--- config.mk ---
export PLATFORM = ihp-sg13g2
export DESIGN_NAME = gen_window_scan_ctrl_flat
export DESIGN_NICKNAME = d
export VERILOG_FILES = /design/src/rtl/gen_window_scan_ctrl_pkg.sv /design/src/rtl/gen_window_scan_ctrl_if.sv /design/src/rtl/gen_window_rowptr.sv /design/src/rtl/gen_window_scan_ctrl.sv /design/src/flat_wrapper.sv
export SDC_FILE = /design/constraint.sdc
export NUM_CORES = 1
export LEC_CHECK = 0
export BUFFER_PORTS_ARGS = -buffer_cell sg13g2_buf_1
export CORE_ASPECT_RATIO = 0.7
export CORE_MARGIN = 20
export CORE_UTILIZATION = 47
export CTS_BUF_LIST = sg13g2_buf_2 sg13g2_buf_4 sg13g2_buf_8
export DETAILED_ROUTE_END_ITERATION = 6
export GPL_TIMING_DRIVEN = 0
export PLACE_DENSITY = 0.68
export SLEW_MARGIN = 15
export SYNTH_ARGS = -nofsm -noshare
export SYNTH_HDL_FRONTEND = slang
export SYNTH_SLANG_ARGS = --single-unit
--- constraint.sdc ---
create_clock -name clk -period 6.3 [get_ports clk]
set_clock_uncertainty 0.05 [all_clocks]
set_input_delay 0.315 -clock clk [delete_from_list [all_inputs] [get_ports clk]]
set_output_delay 0.315 -clock clk [all_outputs]
set_load 0.005 [all_outputs]
--- src/rtl/gen_window_scan_ctrl_pkg.sv ---
// rtl/gen_window_scan_ctrl_pkg.sv - shared encodings, beat counts and FSM states for the window scan
package gen_window_scan_ctrl_pkg;

  localparam logic [1:0] WS_4  = 2'd0;
  localparam logic [1:0] WS_8  = 2'd1;
  localparam logic [1:0] WS_16 = 2'd2;

  localparam logic [4:0] BEATS_4  = 5'd1;
  localparam logic [4:0] BEATS_8  = 5'd4;
  localparam logic [4:0] BEATS_16 = 5'd16;

  typedef enum logic [1:0] {
    IDLE     = 2'd0,
    ISSUE    = 2'd1,
    WAIT_SAD = 2'd2
  } state_t;

  // Window edge length in pixels; 0 for the illegal encoding.
  function automatic logic [4:0] win_dim(input logic [1:0] ws);
    case (ws)
      WS_4:    win_dim = 5'd4;
      WS_8:    win_dim = 5'd8;
      WS_16:   win_dim = 5'd16;
      default: win_dim = 5'd0;
    endcase
  endfunction

  // Address beats needed to cover one window.
  function automatic logic [4:0] win_beats(input logic [1:0] ws);
    case (ws)
      WS_4:    win_beats = BEATS_4;
      WS_8:    win_beats = BEATS_8;
      WS_16:   win_beats = BEATS_16;
      default: win_beats = 5'd0;
    endcase
  endfunction

endpackage

--- src/rtl/gen_window_scan_ctrl_if.sv ---
// rtl/gen_window_scan_ctrl_if.sv - beat address stream to the adder stage and SAD return path
interface gen_window_scan_ctrl_if #(
  parameter int ADDR_W = 32
);
  logic [1:0]        check_wcol_out;
  logic [ADDR_W-1:0] row_base_1;
  logic [ADDR_W-1:0] row_base_2;
  logic [ADDR_W-1:0] row_base_3;
  logic [ADDR_W-1:0] row_base_4;
  logic              win_valid;
  logic              win_ready;
  logic              sad_valid;
  logic [31:0]       sad_in;

  modport master (
    output check_wcol_out, row_base_1, row_base_2, row_base_3, row_base_4, win_valid,
    input  win_ready, sad_valid, sad_in
  );

  modport slave (
    input  check_wcol_out, row_base_1, row_base_2, row_base_3, row_base_4, win_valid,
    output win_ready, sad_valid, sad_in
  );
endinterface

--- src/rtl/gen_window_rowptr.sv ---
// rtl/gen_window_rowptr.sv - incremental row pointers producing the four row bases of a beat
module gen_window_rowptr
  import gen_window_scan_ctrl_pkg::*;
#(
  parameter int ADDR_W = 32,
  parameter int DIM_W  = 8
) (
  input  logic              clk,
  input  logic              rst,
  input  logic              load,
  input  logic [ADDR_W-1:0] frame_base,
  input  logic [DIM_W-1:0]  cols,
  input  logic [1:0]        win_size,
  input  logic              beat_adv,
  input  logic              col_adv,
  input  logic              row_adv,
  output logic [ADDR_W-1:0] row_base_1,
  output logic [ADDR_W-1:0] row_base_2,
  output logic [ADDR_W-1:0] row_base_3,
  output logic [ADDR_W-1:0] row_base_4
);

  // line_ptr: start of the origin row (wc=0); org_ptr: window origin; row_ptr: first row of beat
  logic [ADDR_W-1:0] line_ptr, org_ptr, row_ptr;
  logic [ADDR_W-1:0] cols_a, cols2, cols3, beat_stride, next_line, next_org;

  assign cols_a      = ADDR_W'(cols);
  assign cols2       = cols_a << 1;
  assign cols3       = cols2 + cols_a;
  assign beat_stride = (win_size == WS_8) ? cols2 : cols_a;
  assign next_line   = line_ptr + cols_a;
  assign next_org    = org_ptr + ADDR_W'(1);

  // Step the pointers: new frame, next origin row, next origin column, or next beat
  always_ff @(posedge clk or posedge rst) begin
    if (rst) begin
      line_ptr <= '0;
      org_ptr  <= '0;
      row_ptr  <= '0;
    end else if (load) begin
      line_ptr <= frame_base;
      org_ptr  <= frame_base;
      row_ptr  <= frame_base;
    end else if (row_adv) begin
      line_ptr <= next_line;
      org_ptr  <= next_line;
      row_ptr  <= next_line;
    end else if (col_adv) begin
      org_ptr <= next_org;
      row_ptr <= next_org;
    end else if (beat_adv) begin
      row_ptr <= row_ptr + beat_stride;
    end
  end

  // Spread the beat's rows over the four outputs according to the window size
  always_comb begin
    row_base_1 = row_ptr;
    row_base_2 = row_ptr;
    row_base_3 = row_ptr;
    row_base_4 = row_ptr;
    case (win_size)
      WS_4: begin
        row_base_2 = row_ptr + cols_a;
        row_base_3 = row_ptr + cols2;
        row_base_4 = row_ptr + cols3;
      end
      WS_8: begin
        row_base_3 = row_ptr + cols_a;
        row_base_4 = row_ptr + cols_a;
      end
      default: ;
    endcase
  end

endmodule

--- src/rtl/gen_window_scan_ctrl.sv ---
// rtl/gen_window_scan_ctrl.sv - window scan sequencer with minimum-SAD tracking
module gen_window_scan_ctrl
  import gen_window_scan_ctrl_pkg::*;
#(
  parameter int ADDR_W = 32,
  parameter int DIM_W  = 8
) (
  input  logic                   clk,
  input  logic                   rst,
  input  logic                   start,
  input  logic [ADDR_W-1:0]      frame_base,
  input  logic [DIM_W-1:0]       frame_cols,
  input  logic [DIM_W-1:0]       frame_rows,
  input  logic [1:0]             win_size,
  gen_window_scan_ctrl_if.master win,
  output logic                   busy,
  output logic                   done,
  output logic                   err,
  output logic [31:0]            best_sad,
  output logic [DIM_W-1:0]       best_row,
  output logic [DIM_W-1:0]       best_col
);

  state_t            state_q, state_d;
  logic [DIM_W-1:0]  cfg_cols, cfg_rows, cfg_w, in_w, wr, wc;
  logic [1:0]        cfg_ws;
  logic [3:0]        beat;
  logic              cfg_bad, last_beat, last_col, last_row;
  logic              accept, load, beat_adv, col_adv, row_adv, finish, sad_take;

  assign in_w      = DIM_W'(win_dim(win_size));
  assign cfg_bad   = (win_size == 2'd3) || (frame_cols < in_w) || (frame_rows < in_w);
  assign cfg_w     = DIM_W'(win_dim(cfg_ws));
  assign last_beat = ({1'b0, beat} == (win_beats(cfg_ws) - 5'd1));
  assign last_col  = (wc == cfg_cols - cfg_w);
  assign last_row  = (wr == cfg_rows - cfg_w);
  assign sad_take  = (state_q == WAIT_SAD) && win.sad_valid;

  assign busy               = (state_q != IDLE);
  assign win.win_valid      = (state_q == ISSUE);
  assign win.check_wcol_out = cfg_ws;

  gen_window_rowptr #(.ADDR_W(ADDR_W), .DIM_W(DIM_W)) u_rowptr (
    .clk        (clk),
    .rst        (rst),
    .load       (load),
    .frame_base (frame_base),
    .cols       (cfg_cols),
    .win_size   (cfg_ws),
    .beat_adv   (beat_adv),
    .col_adv    (col_adv),
    .row_adv    (row_adv),
    .row_base_1 (win.row_base_1),
    .row_base_2 (win.row_base_2),
    .row_base_3 (win.row_base_3),
    .row_base_4 (win.row_base_4)
  );

  // State register
  always_ff @(posedge clk or posedge rst) begin
    if (rst) state_q <= IDLE;
    else     state_q <= state_d;
  end

  // Next state and one-cycle step controls
  always_comb begin
    state_d  = state_q;
    accept   = 1'b0;
    load     = 1'b0;
    beat_adv = 1'b0;
    col_adv  = 1'b0;
    row_adv  = 1'b0;
    finish   = 1'b0;
    case (state_q)
      IDLE: begin
        if (start) begin
          accept = 1'b1;
          if (!cfg_bad) begin
            load    = 1'b1;
            state_d = ISSUE;
          end
        end
      end
      ISSUE: begin
        if (win.win_ready) begin
          if (last_beat) state_d = WAIT_SAD;
          else           beat_adv = 1'b1;
        end
      end
      WAIT_SAD: begin
        if (win.sad_valid) begin
          if (last_col && last_row) begin
            finish  = 1'b1;
            state_d = IDLE;
          end else begin
            state_d = ISSUE;
            if (last_col) row_adv = 1'b1;
            else          col_adv = 1'b1;
          end
        end
      end
      default: state_d = IDLE;
    endcase
  end

  // Config capture, window position, beat index, best-SAD tracking and status flags
  always_ff @(posedge clk or posedge rst) begin
    if (rst) begin
      cfg_cols <= '0;
      cfg_rows <= '0;
      cfg_ws   <= '0;
      wr       <= '0;
      wc       <= '0;
      beat     <= '0;
      best_sad <= '1;
      best_row <= '0;
      best_col <= '0;
      err      <= 1'b0;
      done     <= 1'b0;
    end else begin
      done <= finish | (accept & cfg_bad);
      if (accept) begin
        cfg_cols <= frame_cols;
        cfg_rows <= frame_rows;
        cfg_ws   <= win_size;
        wr       <= '0;
        wc       <= '0;
        beat     <= '0;
        best_sad <= '1;
        best_row <= '0;
        best_col <= '0;
        err      <= cfg_bad;
      end
      if (beat_adv) beat <= beat + 4'd1;
      if (col_adv || row_adv) beat <= '0;
      if (col_adv) wc <= wc + DIM_W'(1);
      if (row_adv) begin
        wc <= '0;
        wr <= wr + DIM_W'(1);
      end
      // Strict compare: on a tie the earlier window keeps the title
      if (sad_take && (win.sad_in < best_sad)) begin
        best_sad <= win.sad_in;
        best_row <= wr;
        best_col <= wc;
      end
      if (win.sad_valid && (state_q != WAIT_SAD)) err <= 1'b1;
    end
  end

endmodule

--- src/flat_wrapper.sv ---
// flat-port wrapper written by rule: the top's interface ports become plain ports
module gen_window_scan_ctrl_flat import gen_window_scan_ctrl_pkg::*;
#(
  parameter int ADDR_W = 32,
  parameter int DIM_W  = 8
)
  (clk, rst, start, frame_base, frame_cols, frame_rows, win_size, busy, done, err, best_sad, best_row, best_col, win_check_wcol_out, win_row_base_1, win_row_base_2, win_row_base_3, win_row_base_4, win_win_valid, win_win_ready, win_sad_valid, win_sad_in);
  gen_window_scan_ctrl_if #(.ADDR_W(ADDR_W)) win_i ();
  input  logic clk;
  input  logic rst;
  input  logic start;
  input  logic [ADDR_W-1:0] frame_base;
  input  logic [DIM_W-1:0] frame_cols;
  input  logic [DIM_W-1:0] frame_rows;
  input  logic [1:0] win_size;
  output logic busy;
  output logic done;
  output logic err;
  output logic [31:0] best_sad;
  output logic [DIM_W-1:0] best_row;
  output logic [DIM_W-1:0] best_col;
  output wire logic [$bits(win_i.check_wcol_out)-1:0] win_check_wcol_out;
  output wire logic [$bits(win_i.row_base_1)-1:0] win_row_base_1;
  output wire logic [$bits(win_i.row_base_2)-1:0] win_row_base_2;
  output wire logic [$bits(win_i.row_base_3)-1:0] win_row_base_3;
  output wire logic [$bits(win_i.row_base_4)-1:0] win_row_base_4;
  output wire logic [$bits(win_i.win_valid)-1:0] win_win_valid;
  input wire logic [$bits(win_i.win_ready)-1:0] win_win_ready;
  input wire logic [$bits(win_i.sad_valid)-1:0] win_sad_valid;
  input wire logic [$bits(win_i.sad_in)-1:0] win_sad_in;
  assign win_check_wcol_out = win_i.check_wcol_out;
  assign win_row_base_1 = win_i.row_base_1;
  assign win_row_base_2 = win_i.row_base_2;
  assign win_row_base_3 = win_i.row_base_3;
  assign win_row_base_4 = win_i.row_base_4;
  assign win_win_valid = win_i.win_valid;
  assign win_i.win_ready = win_win_ready;
  assign win_i.sad_valid = win_sad_valid;
  assign win_i.sad_in = win_sad_in;
  gen_window_scan_ctrl #(.ADDR_W(ADDR_W), .DIM_W(DIM_W)) u_core (.clk(clk), .rst(rst), .start(start), .frame_base(frame_base), .frame_cols(frame_cols), .frame_rows(frame_rows), .win_size(win_size), .win(win_i), .busy(busy), .done(done), .err(err), .best_sad(best_sad), .best_row(best_row), .best_col(best_col));
endmodule
--- ihp-sg13g2_excerpts/config.mk ---
# From ihp-sg13g2/config.mk (excerpt)
# A value set with ?= is a default, which the design's own settings replace.
export DONT_USE_CELLS += \
sg13g2_lgcp_1 \
sg13g2_sighold \
sg13g2_slgcp_1 \
sg13g2_dfrbp_2
export CORE_MARGIN ?= 17.5
export PLACE_DENSITY ?= 0.65
export MIN_ROUTING_LAYER    ?= Metal2
export MAX_ROUTING_LAYER    ?= Metal5
--- ihp-sg13g2_excerpts/tech.lef ---
# From ihp-sg13g2/lef/sg13g2_tech.lef (excerpt)
LAYER Metal1
  TYPE ROUTING ;
  DIRECTION HORIZONTAL ;
  PITCH 0.42 ;
  WIDTH 0.16 ;
END Metal1
LAYER Metal2
  TYPE ROUTING ;
  DIRECTION VERTICAL ;
  PITCH 0.48 ;
  WIDTH 0.20 ;
END Metal2
LAYER Metal3
  TYPE ROUTING ;
  DIRECTION HORIZONTAL ;
  PITCH 0.42 ;
  WIDTH 0.20 ;
END Metal3
LAYER Metal4
  TYPE ROUTING ;
  DIRECTION VERTICAL ;
  PITCH 0.48 ;
  WIDTH 0.20 ;
END Metal4
LAYER Metal5
  TYPE ROUTING ;
  DIRECTION HORIZONTAL ;
  PITCH 0.42 ;
  WIDTH 0.20 ;
END Metal5
# From ihp-sg13g2/lef/sg13g2_stdcell.lef (excerpt)
SITE CoreSite
  CLASS CORE ;
  SIZE 0.48 BY 3.78 ;
END CoreSite
--- ihp-sg13g2_excerpts/setRC.tcl ---
# From ihp-sg13g2/setRC.tcl (excerpt)
# Resistance in kohm and capacitance in pF, per um of wire. Final timing uses extracted values instead.
set_layer_rc -layer Metal2 -resistance 2.53519E-03 -capacitance 1.69121E-04
set_layer_rc -layer Metal3 -resistance 1.54329E-03 -capacitance 1.82832E-04
set_layer_rc -layer Metal4 -resistance 6.31424E-04 -capacitance 1.66454E-04
set_layer_rc -layer Metal5 -resistance 6.84051E-04 -capacitance 8.57431E-05
set_wire_rc -signal -resistance 2.07259E-03 -capacitance 1.73072E-04
set_wire_rc -clock -resistance 2.48603E-03 -capacitance 1.44812E-04
--- ihp-sg13g2_excerpts/cells.lib ---
/* An excerpt, not the whole library; the values are those that the flow read. It holds, for a
   selection of cell families, the type with the most instances after synthesis (run 1). Some cells
   of the worst setup path after synthesis (run 1) are included. Some of that path's arcs have their
   delay table, in full. Where several tables fit an arc's edges, the slowest sets its delay; tables
   that set no delay on this path are left out. Everything else is left out. */
/* ihp-sg13g2/lib/sg13g2_stdcell_typ_1p20V_25C.lib */
library (sg13g2_stdcell_typ_1p20V_25C) {
  delay_model : table_lookup;
  capacitive_load_unit (1,pf);
  leakage_power_unit : "1pW";
  time_unit : "1ns";
  voltage_unit : "1V";
  nom_temperature : 25;
  nom_voltage : 1.2;
  operating_conditions (sg13g2_stdcell_typ_1p20V_25C) {
    process : 1;
    temperature : 25;
    voltage : 1.2;
  }
  lu_table_template (TIMING_DELAY_7x7ds1) {
    variable_1 : input_net_transition;
    variable_2 : total_output_net_capacitance;
  }
  cell (sg13g2_a21oi_1) {
    area : 9.072;
    pin (Y) {
      direction : "output";
      function : "!((A1*A2)+B1)";
      timing () {
        related_pin : "A2";
        timing_sense : negative_unate;
        timing_type : combinational;
        cell_rise (TIMING_DELAY_7x7ds1) {
          index_1 ("0.0186, 0.0966, 0.174, 0.3294, 0.6408, 1.263, 2.5074");
          index_2 ("0.001, 0.0234, 0.039, 0.0648, 0.108, 0.18, 0.3");
          values ( \
            "0.0549455, 0.186451, 0.276798, 0.42621, 0.675843, 1.09195, 1.7847", \
            "0.0831245, 0.219637, 0.310125, 0.459486, 0.709508, 1.12567, 1.81979", \
            "0.100136, 0.247476, 0.338835, 0.488364, 0.738427, 1.15533, 1.84734", \
            "0.12236, 0.296557, 0.393826, 0.546295, 0.796906, 1.21322, 1.90683", \
            "0.149599, 0.375366, 0.487611, 0.654506, 0.914106, 1.33362, 2.02739", \
            "0.180584, 0.486707, 0.627909, 0.826543, 1.11728, 1.56075, 2.26428", \
            "0.221985, 0.635455, 0.826465, 1.08257, 1.43728, 1.94731, 2.70578" \
          );
        }
      }
    }
    pin (A1) {
      direction : "input";
      capacitance : 0.00301392;
    }
    pin (A2) {
      direction : "input";
      capacitance : 0.00304949;
    }
    pin (B1) {
      direction : "input";
      capacitance : 0.00287829;
    }
  }
  cell (sg13g2_dfrbpq_1) {
    area : 48.9888;
    cell_leakage_power : 510.516;
    pin (Q) {
      direction : "output";
      function : "IQ";
    }
    pin (CLK) {
      direction : "input";
      capacitance : 0.00276968;
    }
    pin (D) {
      direction : "input";
      capacitance : 0.00141962;
    }
    pin (RESET_B) {
      direction : "input";
      capacitance : 0.00508666;
    }
    ff (IQ,IQN) {
      clear : "RESET_B'";
      clocked_on : "CLK";
      next_state : "D";
    }
  }
  cell (sg13g2_mux2_1) {
    area : 18.144;
    pin (X) {
      direction : "output";
      function : "(!S*A0)+(S*A1)";
      timing () {
        related_pin : "S";
        timing_sense : negative_unate;
        timing_type : combinational;
        when : "(A0 * !A1)";
        cell_fall (TIMING_DELAY_7x7ds1) {
          index_1 ("0.0186, 0.0966, 0.174, 0.3294, 0.6408, 1.263, 2.5074");
          index_2 ("0.001, 0.0234, 0.039, 0.0648, 0.108, 0.18, 0.3");
          values ( \
            "0.138607, 0.204684, 0.240811, 0.299048, 0.395457, 0.555442, 0.821987", \
            "0.171992, 0.237997, 0.274246, 0.332492, 0.428918, 0.58914, 0.855724", \
            "0.193266, 0.259153, 0.295551, 0.353757, 0.450214, 0.610351, 0.876965", \
            "0.223782, 0.289763, 0.326061, 0.384371, 0.480781, 0.640974, 0.90745", \
            "0.268417, 0.334422, 0.370815, 0.429111, 0.525507, 0.685743, 0.952196", \
            "0.330238, 0.396961, 0.433315, 0.491585, 0.588106, 0.748273, 1.01484", \
            "0.412935, 0.481315, 0.517845, 0.576458, 0.672935, 0.833431, 1.0999" \
          );
        }
      }
    }
    pin (A0) {
      direction : "input";
      capacitance : 0.00278055;
    }
    pin (A1) {
      direction : "input";
      capacitance : 0.00288461;
    }
    pin (S) {
      direction : "input";
      capacitance : 0.00505031;
    }
  }
  cell (sg13g2_nand2_1) {
    area : 7.2576;
    cell_leakage_power : 81.2456;
    pin (Y) {
      direction : "output";
      function : "!(A*B)";
    }
    pin (A) {
      direction : "input";
      capacitance : 0.00288593;
    }
    pin (B) {
      direction : "input";
      capacitance : 0.00297812;
    }
  }
  cell (sg13g2_nor2b_1) {
    area : 9.072;
    pin (Y) {
      direction : "output";
      function : "!(A+!B_N)";
      timing () {
        related_pin : "B_N";
        timing_sense : positive_unate;
        timing_type : combinational;
        cell_fall (TIMING_DELAY_7x7ds1) {
          index_1 ("0.0186, 0.0966, 0.174, 0.3294, 0.6408, 1.263, 2.5074");
          index_2 ("0.001, 0.0234, 0.039, 0.0648, 0.108, 0.18, 0.3");
          values ( \
            "0.0589287, 0.112919, 0.147915, 0.205441, 0.3015, 0.46138, 0.72774", \
            "0.0923238, 0.147495, 0.182569, 0.240117, 0.336242, 0.49602, 0.762228", \
            "0.113054, 0.169206, 0.204346, 0.261917, 0.358008, 0.517771, 0.78403", \
            "0.141796, 0.200574, 0.23575, 0.293502, 0.38953, 0.549345, 0.81555", \
            "0.180153, 0.243676, 0.279303, 0.336598, 0.432651, 0.592597, 0.858562", \
            "0.227179, 0.300972, 0.337455, 0.394904, 0.490573, 0.650177, 0.915576", \
            "0.280666, 0.371576, 0.412031, 0.471462, 0.567971, 0.728887, 0.994759" \
          );
        }
      }
    }
    pin (A) {
      direction : "input";
      capacitance : 0.00292348;
    }
    pin (B_N) {
      direction : "input";
      capacitance : 0.00226593;
    }
  }
  cell (sg13g2_o21ai_1) {
    area : 9.072;
    cell_leakage_power : 126.64;
    pin (Y) {
      direction : "output";
      function : "!((A1+A2)*B1)";
    }
    pin (A1) {
      direction : "input";
      capacitance : 0.00337155;
    }
    pin (A2) {
      direction : "input";
      capacitance : 0.0033406;
    }
    pin (B1) {
      direction : "input";
      capacitance : 0.00320963;
    }
  }
}
# --- The excerpt's cells in the synthesized netlist (run 1) ---
synth_cells_by_type:
  columns: ["cell_type", "count", "total_area_um2"]
  rows:
  - ["o21ai_1", 296, 2685.3]
  - ["nand2_1", 245, 1778.1]
  - ["dfrbpq_1", 186, 9111.9]
  - ["a21oi_1", 140, 1270.1]
  - ["mux2_1", 44, 798.3]
  - ["nor2b_1", 34, 308.4]
  - ["types not in the excerpt (34)", 1355, 13737.3]
  - ["total", 2300, 29689.5]

# --- Cell delays on the worst setup path before layout (run 1) ---
# Ideal clock, no wire load.
synth_launch:
  kind: "register to output"
  launch_clock_arrival_ns: 0.0000
synth_arcs:
  columns: ["cell_type", "arc", "edges", "input_transition_ns", "load_cap_pF", "arc_delay_ns", "t_out_ns"]
  rows:
  - ["dfrbpq_1", "CLK -> Q", "rise -> rise", 0.0000, 0.0137, 0.1843, 0.1843]
  - ["buf_8", "A -> X", "rise -> rise", 0.0659, 0.0226, 0.0874, 0.2716]
  - ["xor2_1", "B -> X", "rise -> rise", 0.0269, 0.0218, 0.1978, 0.4695]
  - ["mux2_1", "S -> X", "rise -> fall", 0.2064, 0.0030, 0.2055, 0.6750]
  - ["a21oi_1", "A2 -> Y", "fall -> rise", 0.0355, 0.0056, 0.0885, 0.7635]
  - ["nand2_1", "A -> Y", "rise -> fall", 0.0777, 0.0032, 0.0578, 0.8213]
  - ["o21ai_1", "A2 -> Y", "fall -> rise", 0.0416, 0.0039, 0.0875, 0.9088]
  - ["buf_4", "A -> X", "rise -> rise", 0.0778, 0.0209, 0.1189, 1.0278]
  - ["a22oi_1", "A1 -> Y", "rise -> fall", 0.0402, 0.0036, 0.0644, 1.0922]
  - ["buf_4", "A -> X", "fall -> fall", 0.0732, 0.0149, 0.0984, 1.1905]
  - ["o21ai_1", "A2 -> Y", "fall -> rise", 0.0283, 0.0152, 0.1628, 1.3534]
  - ["a21oi_2", "A2 -> Y", "rise -> fall", 0.1848, 0.0173, 0.1321, 1.4854]
  - ["nor2b_1", "B_N -> Y", "fall -> fall", 0.0864, 0.0058, 0.0998, 1.5853]
  - ["nor4_2", "A -> Y", "fall -> rise", 0.0348, 0.0050, 0.1405, 1.7258]
synth_capture:
  t_arrival_ns: 1.7258
  t_required_ns: 5.9350
  slack_ns: 4.2092

==> results of run 1 <==
==> critical path, cell delays in order (launching register included) <==
cell,delay (ns)
dfrbpq_1,0.19
buf_8,0.09
buf_4,0.09
buf_1,0.26
buf_2,0.21
buf_1,0.27
nand2_1,0.14
a221oi_1,0.12
a21oi_1,0.08
nand4_1,0.10
a21oi_1,0.09
o21ai_1,0.13
buf_2,0.17
and2_1,0.11
buf_2,0.12
a22oi_1,0.19
nor2_1,0.17
xnor2_1,0.24
buf_1,0.16
==> cell type report <==
cell class | instances | area, um2
Clock buffer | 49 | 1156
Fill cell | 3586 | 27400
Sequential cell | 186 | 9112
Inverter | 125 | 687.7
Timing Repair Buffer | 407 | 2954
Multi-Input combinational cell | 1691 | 17040
Clock inverter | 6 | 32.66
Buffer | 298 | 2858
==> cells in the mapped netlist <==
cell | instances | area [um2]
a221oi_1 | 31 | 450.0
buf_2 | 83 | 753.0
inv_2 | 4 | 29.03
nand2_2 | 1 | 10.89
a21oi_2 | 6 | 87.09
nor4_2 | 3 | 65.32
buf_16 | 1 | 45.36
mux2_1 | 44 | 798.3
nor2b_1 | 34 | 308.4
buf_1 | 168 | 1219
nor2b_2 | 1 | 12.70
buf_8 | 19 | 448.2
a22oi_1 | 83 | 900.4
xnor2_1 | 167 | 2424
or2_2 | 2 | 21.77
nand3b_1 | 6 | 76.20
and2_1 | 61 | 553.4
nor3_1 | 62 | 562.5
nor2_1 | 185 | 1343
and4_2 | 1 | 16.33
o21ai_1 | 296 | 2685
and4_1 | 10 | 145.2
nor3_2 | 2 | 32.66
nand4_1 | 41 | 446.3
a21oi_1 | 140 | 1270
xor2_1 | 47 | 682.2
a21o_1 | 57 | 723.9
nor2_2 | 3 | 32.66
nand2b_1 | 31 | 281.2
and3_2 | 1 | 12.70
nand3_1 | 72 | 653.2
inv_1 | 121 | 658.6
buf_4 | 27 | 391.9
nand2_1 | 245 | 1778
and3_1 | 11 | 139.7
or3_1 | 6 | 76.20
or2_1 | 22 | 199.6
nor4_1 | 13 | 141.5
or4_1 | 7 | 101.6
dfrbpq_1 | 186 | 9112
==> kinds of logic (layout without fill, tap and decap cells) <==
family / after synthesis / after routing / synth area share
simple gates: 820 / 820 / 0.2361
compound gates: 613 / 613 / 0.2060
xor+xnor: 214 / 214 / 0.1046
buf+inv: 423 / 885 / 0.1194
flops: 186 / 186 / 0.3069
mux: 44 / 44 / 0.02689
==> state kept, by name, summed over array words and instances (netlist names), 4 cells and up <==
signal / cells
u_core.beat: 4
u_core.wr: 8
u_core.cfg_rows: 8
u_core.best_sad: 32
u_core.best_col: 8
u_core.wc: 8
u_core.best_row: 8
u_core.u_rowptr.row_base_1: 32
u_core.u_rowptr.org_ptr: 32
u_core.cfg_cols: 8
u_core.u_rowptr.line_ptr: 32
==> path summary, 6_finish.rpt <==
path                                                           from                                      end  cells after the start
max                                  u_core.cfg_cols[2]$_DFFE_PP0P_                       win_row_base_3[25]                     18
min                                                   win_sad_in[1]           u_core.best_sad[1]$_DFFE_PP1P_                      2
max reg2reg                u_core.win.check_wcol_out[1]$_DFFE_PP0P_  u_core.u_rowptr.line_ptr[2]$_DFFE_PP0P_                     16
min reg2reg                          u_core.best_sad[3]$_DFFE_PP1P_           u_core.best_sad[3]$_DFFE_PP1P_                      2
max in group asynchronous                                       rst   u_core.u_rowptr.org_ptr[6]$_DFFE_PP0P_                      6
min in group asynchronous                                       rst   u_core.u_rowptr.org_ptr[9]$_DFFE_PP0P_                      3
==> per-layer routing <==
metal   vias up  part of all wire  track usage
Metal5        -             0.012     0.002824
Metal4       89             0.082      0.01146
Metal3     1225              0.49       0.2675
Metal2     8838              0.42       0.3279
Metal1     8771                 -            -
==> report_power, final <==
part / internal [mW] / total (mW) / switching (mW)
logic: 1.70 / 4.54 / 2.84
registers: 2.15 / 2.32 / 0.172
clock network: 0.573 / 0.958 / 0.383
total: 4.43 / 7.82 / 3.39
==> flow_summary.yaml, run 1 <==
run_status:
  status: "complete, but fails checks"
  failed_checks: "max-fanout violations"
die:
  initial_utilization: 0.4849
  io_pins: 269
  nWellTaps: 0
  dieArea_um2: 85210
  fp-row-count: 54
  die_w_um: 340.4
  core-area_um2: 61240
  die_h_um: 250.3
pwr:
  irDropWorstVdd_mv: 12.14
  p_leak_nw: 1870
  design_power_total_mw: 7.821
  power.density_nw_per_um2: 231.2
global_route:
  grt_pass1_vias: 17910
  grt_max_degree: 17
  overflow: 0
  grt_pass1_wl_mm: 143.6
  antenna_found_initial: 0
  grt_use_total: 0.1508
route:
  dr_wl_metal4_mm: 8.301
  wl_metal2_mm: 42.20
  via_count: 18920
  wl_metal3_mm: 49.15
  drt_pre_antenna_iters: 5
  detail-route-antenna-nets: 0
  first_iter_violations: 1726
  wl_per_cell_um: 36.52
  wirelength_mm: 100.9
  drc: 0
  vias_per_cell: 6.851
cts:
  clockRootBuffer: "buf_8"
  cts_setup_buffers: 0
  htreeDepth: 5
  clock_sinks: 186
  postCtsHoldBufs: 0
  cts_resized: 0
  clk_pin_slew_worst_paths_ns: 0.03
  cts_buffer_depth: 3
  cts_buffers: 49
  cts_tree: "done"
  clk_latency_ns: 0.34
sta:
  max_clock_freq_ghz: 0.2742
  relSlewSlack: 0.8253
  setup_tns_ns: 0
  hold_violations: 0
  drv_fanout: 1
  layout_setup_ws_ns: 2.653
  rsz0062_at_grt: "no"
  drv_slew: 0
  tightest_slew_ns: 0.4379
  setup_violations: 0
  holdWs_ns: 0.09735
  period_share: 0.5788
  period_minus_slack_ns: 3.647
placement:
  portBuffers: 261
  dp_cells: 2707
  dpl_cell_area_um2: 32650
  routabilityCongestion: 0.5905
  preCtsSetupSlack_ns: 3.005
  hpwl_mm: 83.72
critical_path:
  cp.arrival_ns: 3.28
  critPathRequiredTime_ns: 5.93
  cp_max_fo: 8
  crit_type: "reg2out"
  crit_path_end_kind: "output port"
  rrSetupSlack_ns: 2.86
  start_kind: "register"
yosys:
  synth_cells: 2300
  avgSynthCellArea_um2: 12.91
  netlist_area_um2: 29690
  yosysWarnings: 1
  ys_types: 40
  ys_seq_area_frac: 0.3069
  synth_nets: 2387
  synth_seq_cells: 186
finish:
  instances_no_fill: 2762
  drive_above_1_share: 0.07350
  layout_commonest_cell: "buf_1"
  final_area_um2: 33830
  diodes: 0
  area_delta_synth_final_pct: 13.95
  finalNetCount: 2845
  final_cell_mix: "buf_1 (575), o21ai_1 (296), nand2_1 (245), dfrbpq_1 (186), nor2_1 (185)"
  final_core_util: 0.5525
worst_hold_path:
  hold_path_class: "in2reg"
job:
  maxCapViolations: 0
Note: power is estimated with default switching activity, not from simulation.
==> run 2, diff against run 1 <==
- clock period: 6.3 -> 3.6 ns (I/O delays scaled with it)
==> flow_summary.yaml, run 2 (synthesized netlist as in run 1, its figures left out) <==
die:
  die_h_um: 250.3
  initial_utilization: 0.4849
  io_pins: 269
  fp-row-count: 54
  die_w_um: 340.4
  dieArea_um2: 85210
  core-area_um2: 61240
  nWellTaps: 0
worst_hold_path:
  hold_path_class: "in2reg"
critical_path:
  cp_max_fo: 8
  cp_cell_sequence: "buf_8 -> buf_4 -> buf_1 -> buf_2 -> buf_1 -> nand2_1 -> a221oi_1 -> a21oi_1 -> nand4_1 -> a21oi_1 -> o21ai_1 -> buf_2 -> and2_1 -> buf_2 -> a22oi_1 -> nor2_1 -> xnor2_1 -> buf_1"
  start_kind: "register"
  cpPeakStageDelay_ns: 0.28
  crit_slowest_cell: "buf_1"
  cp.arrival_ns: 3.27
  critPathRequiredTime_ns: 3.37
  critical-path-top-delay-family: "buffers and inverters"
  path_buf_inv: 8
  crit_path_end_kind: "output port"
  crit_type: "reg2out"
cts:
  htreeDepth: 5
  cts_buffer_depth: 3
  clk_latency_ns: 0.33
  clock_sinks: 186
  cts_buffers: 49
  cts_tree: "done"
  clk_pin_slew_worst_paths_ns: 0.03
  clockRootBuffer: "buf_8"
run_status:
  status: "complete, but fails checks"
  failed_checks: "max-fanout violations"
sta:
  period_minus_slack_ns: 3.500
  setup_violations: 0
  tightest_slew_ns: 0.4305
  drv_fanout: 1
  holdWs_ns: 0.03606
  relSlewSlack: 0.8283
  max_clock_freq_ghz: 0.2857
  drv_slew: 0
  setup_tns_ns: 0
  rsz0062_at_grt: "no"
  period_share: 0.9721
  hold_violations: 0
placement:
  hpwl_mm: 83.72
  routabilityCongestion: 0.5905
  portBuffers: 261
finish:
  final_core_util: 0.5665
  fillerInstances: 3513
  area_delta_synth_final_pct: 16.83
  seq_area_um2: 9112
  layout_commonest_cell: "buf_1"
  final_cell_mix: "buf_1 (574), o21ai_1 (296), nand2_1 (245), dfrbpq_1 (186), nor2_1 (185)"
  finalNetCount: 2897
  multi_input_area_um2: 17040
  drive_above_1_share: 0.07285
  diodes: 0
global_route:
  grt_max_degree: 17
  grt_use_total: 0.1522
  grt_pass1_wl_mm: 145.1
  grt_pass1_vias: 18140
  antenna_found_initial: 0
  overflow: 0
route:
  detail-route-antenna-nets: 0
  drt_pre_antenna_iters: 7
  wirelength_mm: 101.8
  vias_per_cell: 6.803
  via_count: 19150
  drc: 0
  first_iter_violations: 1831
  wl_per_cell_um: 36.19
pwr:
  power.density_nw_per_um2: 395.8
  irDropWorstVdd_mv: 21.09
  p_leak_nw: 1839
job:
  maxCapViolations: 0
run 2: timing repair:
action / 4_1_cts / 5_1_grt
hold endpoints to repair: 50 / 2
setup buffers: 0 / 0
setup endpoints to repair: 0 / 4
hold buffers: 50 / 2
resized for setup: 0 / 2
run 2: through the flow:
| stage | cell area, um2 | std cells | setup slack [ns] | power (mW) |
|---|---|---|---|---|
| after floorplan | 29690 | 2300 | 0.005226 | 8.987 |
| after global placement | 31590 | 2561 | -1.644 | 11.35 |
| after detailed placement | 32650 | 2707 | 0.3046 | 11.77 |
| after CTS | 34650 | 2812 | 0.2282 | 13.49 |
| after global routing | 34690 | 2814 | 0.03575 | 14.41 |
| final | 34690 | 2814 | 0.1003 | 13.73 |
run 2: worst paths after layout:
kind / start / to / slack, ns / cells after the start
worst max register to register: u_core.win.check_wcol_out[1]$_DFFE_PP0P_ / u_core.u_rowptr.row_base_1[3]$_DFFE_PP0P_ / 0.28 / 17
max in group asynchronous: rst / u_core.u_rowptr.org_ptr[6]$_DFFE_PP0P_ / 2.26 / 6
worst max-delay path: u_core.cfg_cols[2]$_DFFE_PP0P_ / win_row_base_3[25] / 0.10 / 18
min in group asynchronous: rst / u_core.u_rowptr.org_ptr[9]$_DFFE_PP0P_ / 0.29 / 3
worst min-delay path: frame_base[0] / u_core.u_rowptr.line_ptr[0]$_DFFE_PP0P_ / 0.04 / 3
worst min register to register: u_core.best_sad[3]$_DFFE_PP1P_ / u_core.best_sad[3]$_DFFE_PP1P_ / 0.25 / 2
run 2: routing by layer:
layer / track usage / wire length, um / vias to the layer above
Metal5: 0.002824 / 980 / -
Metal2: 0.3323 / 42540 / 8969
Metal4: 0.01191 / 8665 / 74
Metal1: - / - / 8872
Metal3: 0.2688 / 49660 / 1230
run 2: cell type report:
type,count,area share
multi-input cells,1691,0.4912
repair buffers,459,0.1097
clock inverters,6,0.0009414
inverters,125,0.01982
plain buffers,298,0.08237
clock buffers,49,0.03332
flip-flops and latches,186,0.2627
run 2: where the power goes:
group	internal, mW	total (mW)	switching (mW)
Clock	1.00	1.67	0.670
Combinational	3.01	7.99	4.98
Sequential	3.77	4.07	0.302
run 2: tightest hold or removal path: cells and delay by family:
family	cells	cell delay, ns
AND/OR/NAND/NOR	1	0.05
AO/OA/AOI/OAI	1	0.05
buffers and inverters	1	0.10
==> run 3, diff against run 2 <==
--- a/config.mk
+++ b/config.mk
@@ -15,2 +15,3 @@
 export PLACE_DENSITY = 0.68
+export REMOVE_ABC_BUFFERS = 1
 export SLEW_MARGIN = 15
==> constraint.sdc (replaced) <==
create_clock -name clk -period 3.6 [get_ports clk]
set_clock_uncertainty 0.05 [all_clocks]
set_input_delay 0.54 -clock clk [delete_from_list [all_inputs] [get_ports clk]]
set_output_delay 0.54 -clock clk [all_outputs]
set_load 0.005 [all_outputs]
==> flow_summary.yaml, run 3 (synthesized netlist as in run 1, its figures left out) <==
global_route:
  grt_use_total: 0.1349
  antenna_found_initial: 0
  grt_pass1_wl_mm: 131.8
  grt_pass1_vias: 17230
  overflow: 0
  grt_max_degree: 17
cts:
  clock_sinks: 186
  clockRootBuffer: "buf_8"
  postCtsHoldBufs: 0
  cts_buffers: 49
  cts_tree: "done"
  htreeDepth: 5
  clk_pin_slew_worst_paths_ns: 0.03
  clk_latency_ns: 0.33
  cts_buffer_depth: 3
run_status:
  status: "complete, but fails checks"
  failed_checks: "max-fanout violations"
sta:
  hold_violations: 0
  rsz0062_at_grt: "no"
  period_minus_slack_ns: 3.486
  relSlewSlack: 0.7332
  setup_violations: 0
  setup_tns_ns: 0
  drv_fanout: 1
  drv_slew: 0
  holdWs_ns: 0.2570
  tightest_slew_ns: 0.6690
  period_share: 0.9685
  max_clock_freq_ghz: 0.2868
die:
  initial_utilization: 0.4849
  io_pins: 269
  core-area_um2: 61240
  fp-row-count: 54
  dieArea_um2: 85210
  die_w_um: 340.4
  die_h_um: 250.3
  nWellTaps: 0
worst_hold_path:
  hold_path_class: "reg2reg"
route:
  vias_per_cell: 6.847
  dr_wl_metal4_mm: 6.739
  wl_metal2_mm: 39.13
  via_count: 17640
  drt_pre_antenna_iters: 5
  wirelength_mm: 90.17
  first_iter_violations: 1490
  drc: 0
  wl_metal3_mm: 43.50
  detail-route-antenna-nets: 0
  wl_per_cell_um: 34.99
placement:
  routabilityCongestion: 0.5983
  portBuffers: 268
  hpwl_mm: 73.80
  dp_cells: 2500
finish:
  area_delta_synth_final_pct: 7.486
  instances_no_fill: 2577
  drive_above_1_share: 0.04269
  final_cell_mix: "buf_1 (490), o21ai_1 (296), nand2_1 (243), dfrbpq_1 (185), nor2_1 (184)"
  finalNetCount: 2660
  diodes: 0
  seq_area_um2: 9114
  multi_input_area_um2: 17070
  fillerInstances: 3639
  layout_commonest_cell: "buf_1"
pwr:
  clkPwrFrac: 0.130
  p_sw_mw: 5.454
  p_comb_frac: 0.532
  irDropWorstVdd_mv: 15.18
  p_leak_nw: 1969
  internal_power_mw: 7.317
  power.density_nw_per_um2: 400.2
  power_frac_seq: 0.338
  switching_share: 0.4270
critical_path:
  cp_max_fo: 8
  start_kind: "register"
  cp.arrival_ns: 2.90
  critPathRequiredTime_ns: 3.01
  crit_type: "reg2out"
  crit_path_end_kind: "output port"
job:
  maxCapViolations: 0
## run 3: cell types whose count changed in the layout (fill, tap and decap cells not counted)
cell	change
dfrbpq_2	+1
nor3_2	+2
nand2_1	-2
dfrbpq_1	-1
nor3_1	-2
buf_1	-84
buf_8	-18
buf_4	-24
nor2_2	+1
dlygate4sd3_1	-52
buf_2	-58
nor2_1	-1
nand2_2	+2
buf_16	-1
## run 3: cell type report
class | instances | area share
Inverter | 125 | 0.02155
Clock buffer | 49 | 0.03621
Clock inverter | 6 | 0.001023
Timing Repair Buffer | 520 | 0.1209
Multi-Input combinational cell | 1691 | 0.5347
Sequential cell | 186 | 0.2856
## run 3: path summary, 6_finish.rpt
check / endpoint / from / cells past startpoint / slack [ns]
max: win_row_base_4[22] / u_core.cfg_cols[5]$_DFFE_PP0P_ / 15 / 0.11
min: u_core.best_sad[3]$_DFFE_PP1P_ / u_core.best_sad[3]$_DFFE_PP1P_ / 2 / 0.26
max reg2reg: u_core.u_rowptr.row_base_1[22]$_DFFE_PP0P_ / u_core.win.check_wcol_out[1]$_DFFE_PP0P_ / 16 / 0.22
min reg2reg: u_core.best_sad[3]$_DFFE_PP1P_ / u_core.best_sad[3]$_DFFE_PP1P_ / 2 / 0.26
max in group asynchronous: u_core.u_rowptr.line_ptr[6]$_DFFE_PP0P_ / rst / 6 / 2.07
min in group asynchronous: u_core.wr[7]$_DFFE_PP0P_ / rst / 4 / 0.75
## run 3: power by group through the flow
stage	clock network, mW	logic, mW	registers, mW
after floorplan	0	3.84	4.43
after global placement	0	5.64	4.73
after detailed placement	0	6.59	4.27
after CTS	1.66	6.68	4.25
after global routing	1.75	7.41	4.37
final	1.66	6.80	4.31
## run 3: worst max-delay path, stage by stage, from the launching register on
cell and delay, ns:
dfrbpq_2 0.25, buf_1 0.16, buf_1 0.16, buf_1 0.19, nand2b_1 0.12, nor2_1 0.05, a221oi_1 0.22, a21oi_1 0.13
o21ai_1 0.06, buf_2 0.12, a22oi_1 0.17, o21ai_1 0.23, a21oi_2 0.19, o21ai_1 0.25, xnor2_1 0.14, buf_1 0.12
## run 3: what timing repair did
action                     in CTS  in global routing
pin swaps                       8                 12
resized for setup              11                 20
setup buffers                  19                 10
setup endpoints to repair      59                 72
## run 3: stage by stage
| step | setup slack (ns) | total power, mW | cell area (um2) | util |
|---|---|---|---|---|
| floorplan | -0.3548 | 8.270 | 26840 | - |
| global placement | -2.090 | 10.37 | 28780 | 0.4700 |
| detailed placement | -0.5341 | 10.86 | 30450 | 0.4972 |
| CTS | 0.001557 | 12.60 | 31840 | 0.5199 |
| global route | 0.002570 | 13.53 | 31920 | 0.5212 |
| finish | 0.1136 | 12.77 | 31920 | 0.5212 |
## run 3: layer usage
layer   track usage  share of wire  vias to the layer above
Metal5     0.003023         0.0088                        -
Metal4     0.008581          0.075                       42
Metal3       0.2338           0.48                      973
Metal2       0.3015           0.43                     8228
Metal1            -              -                     8401
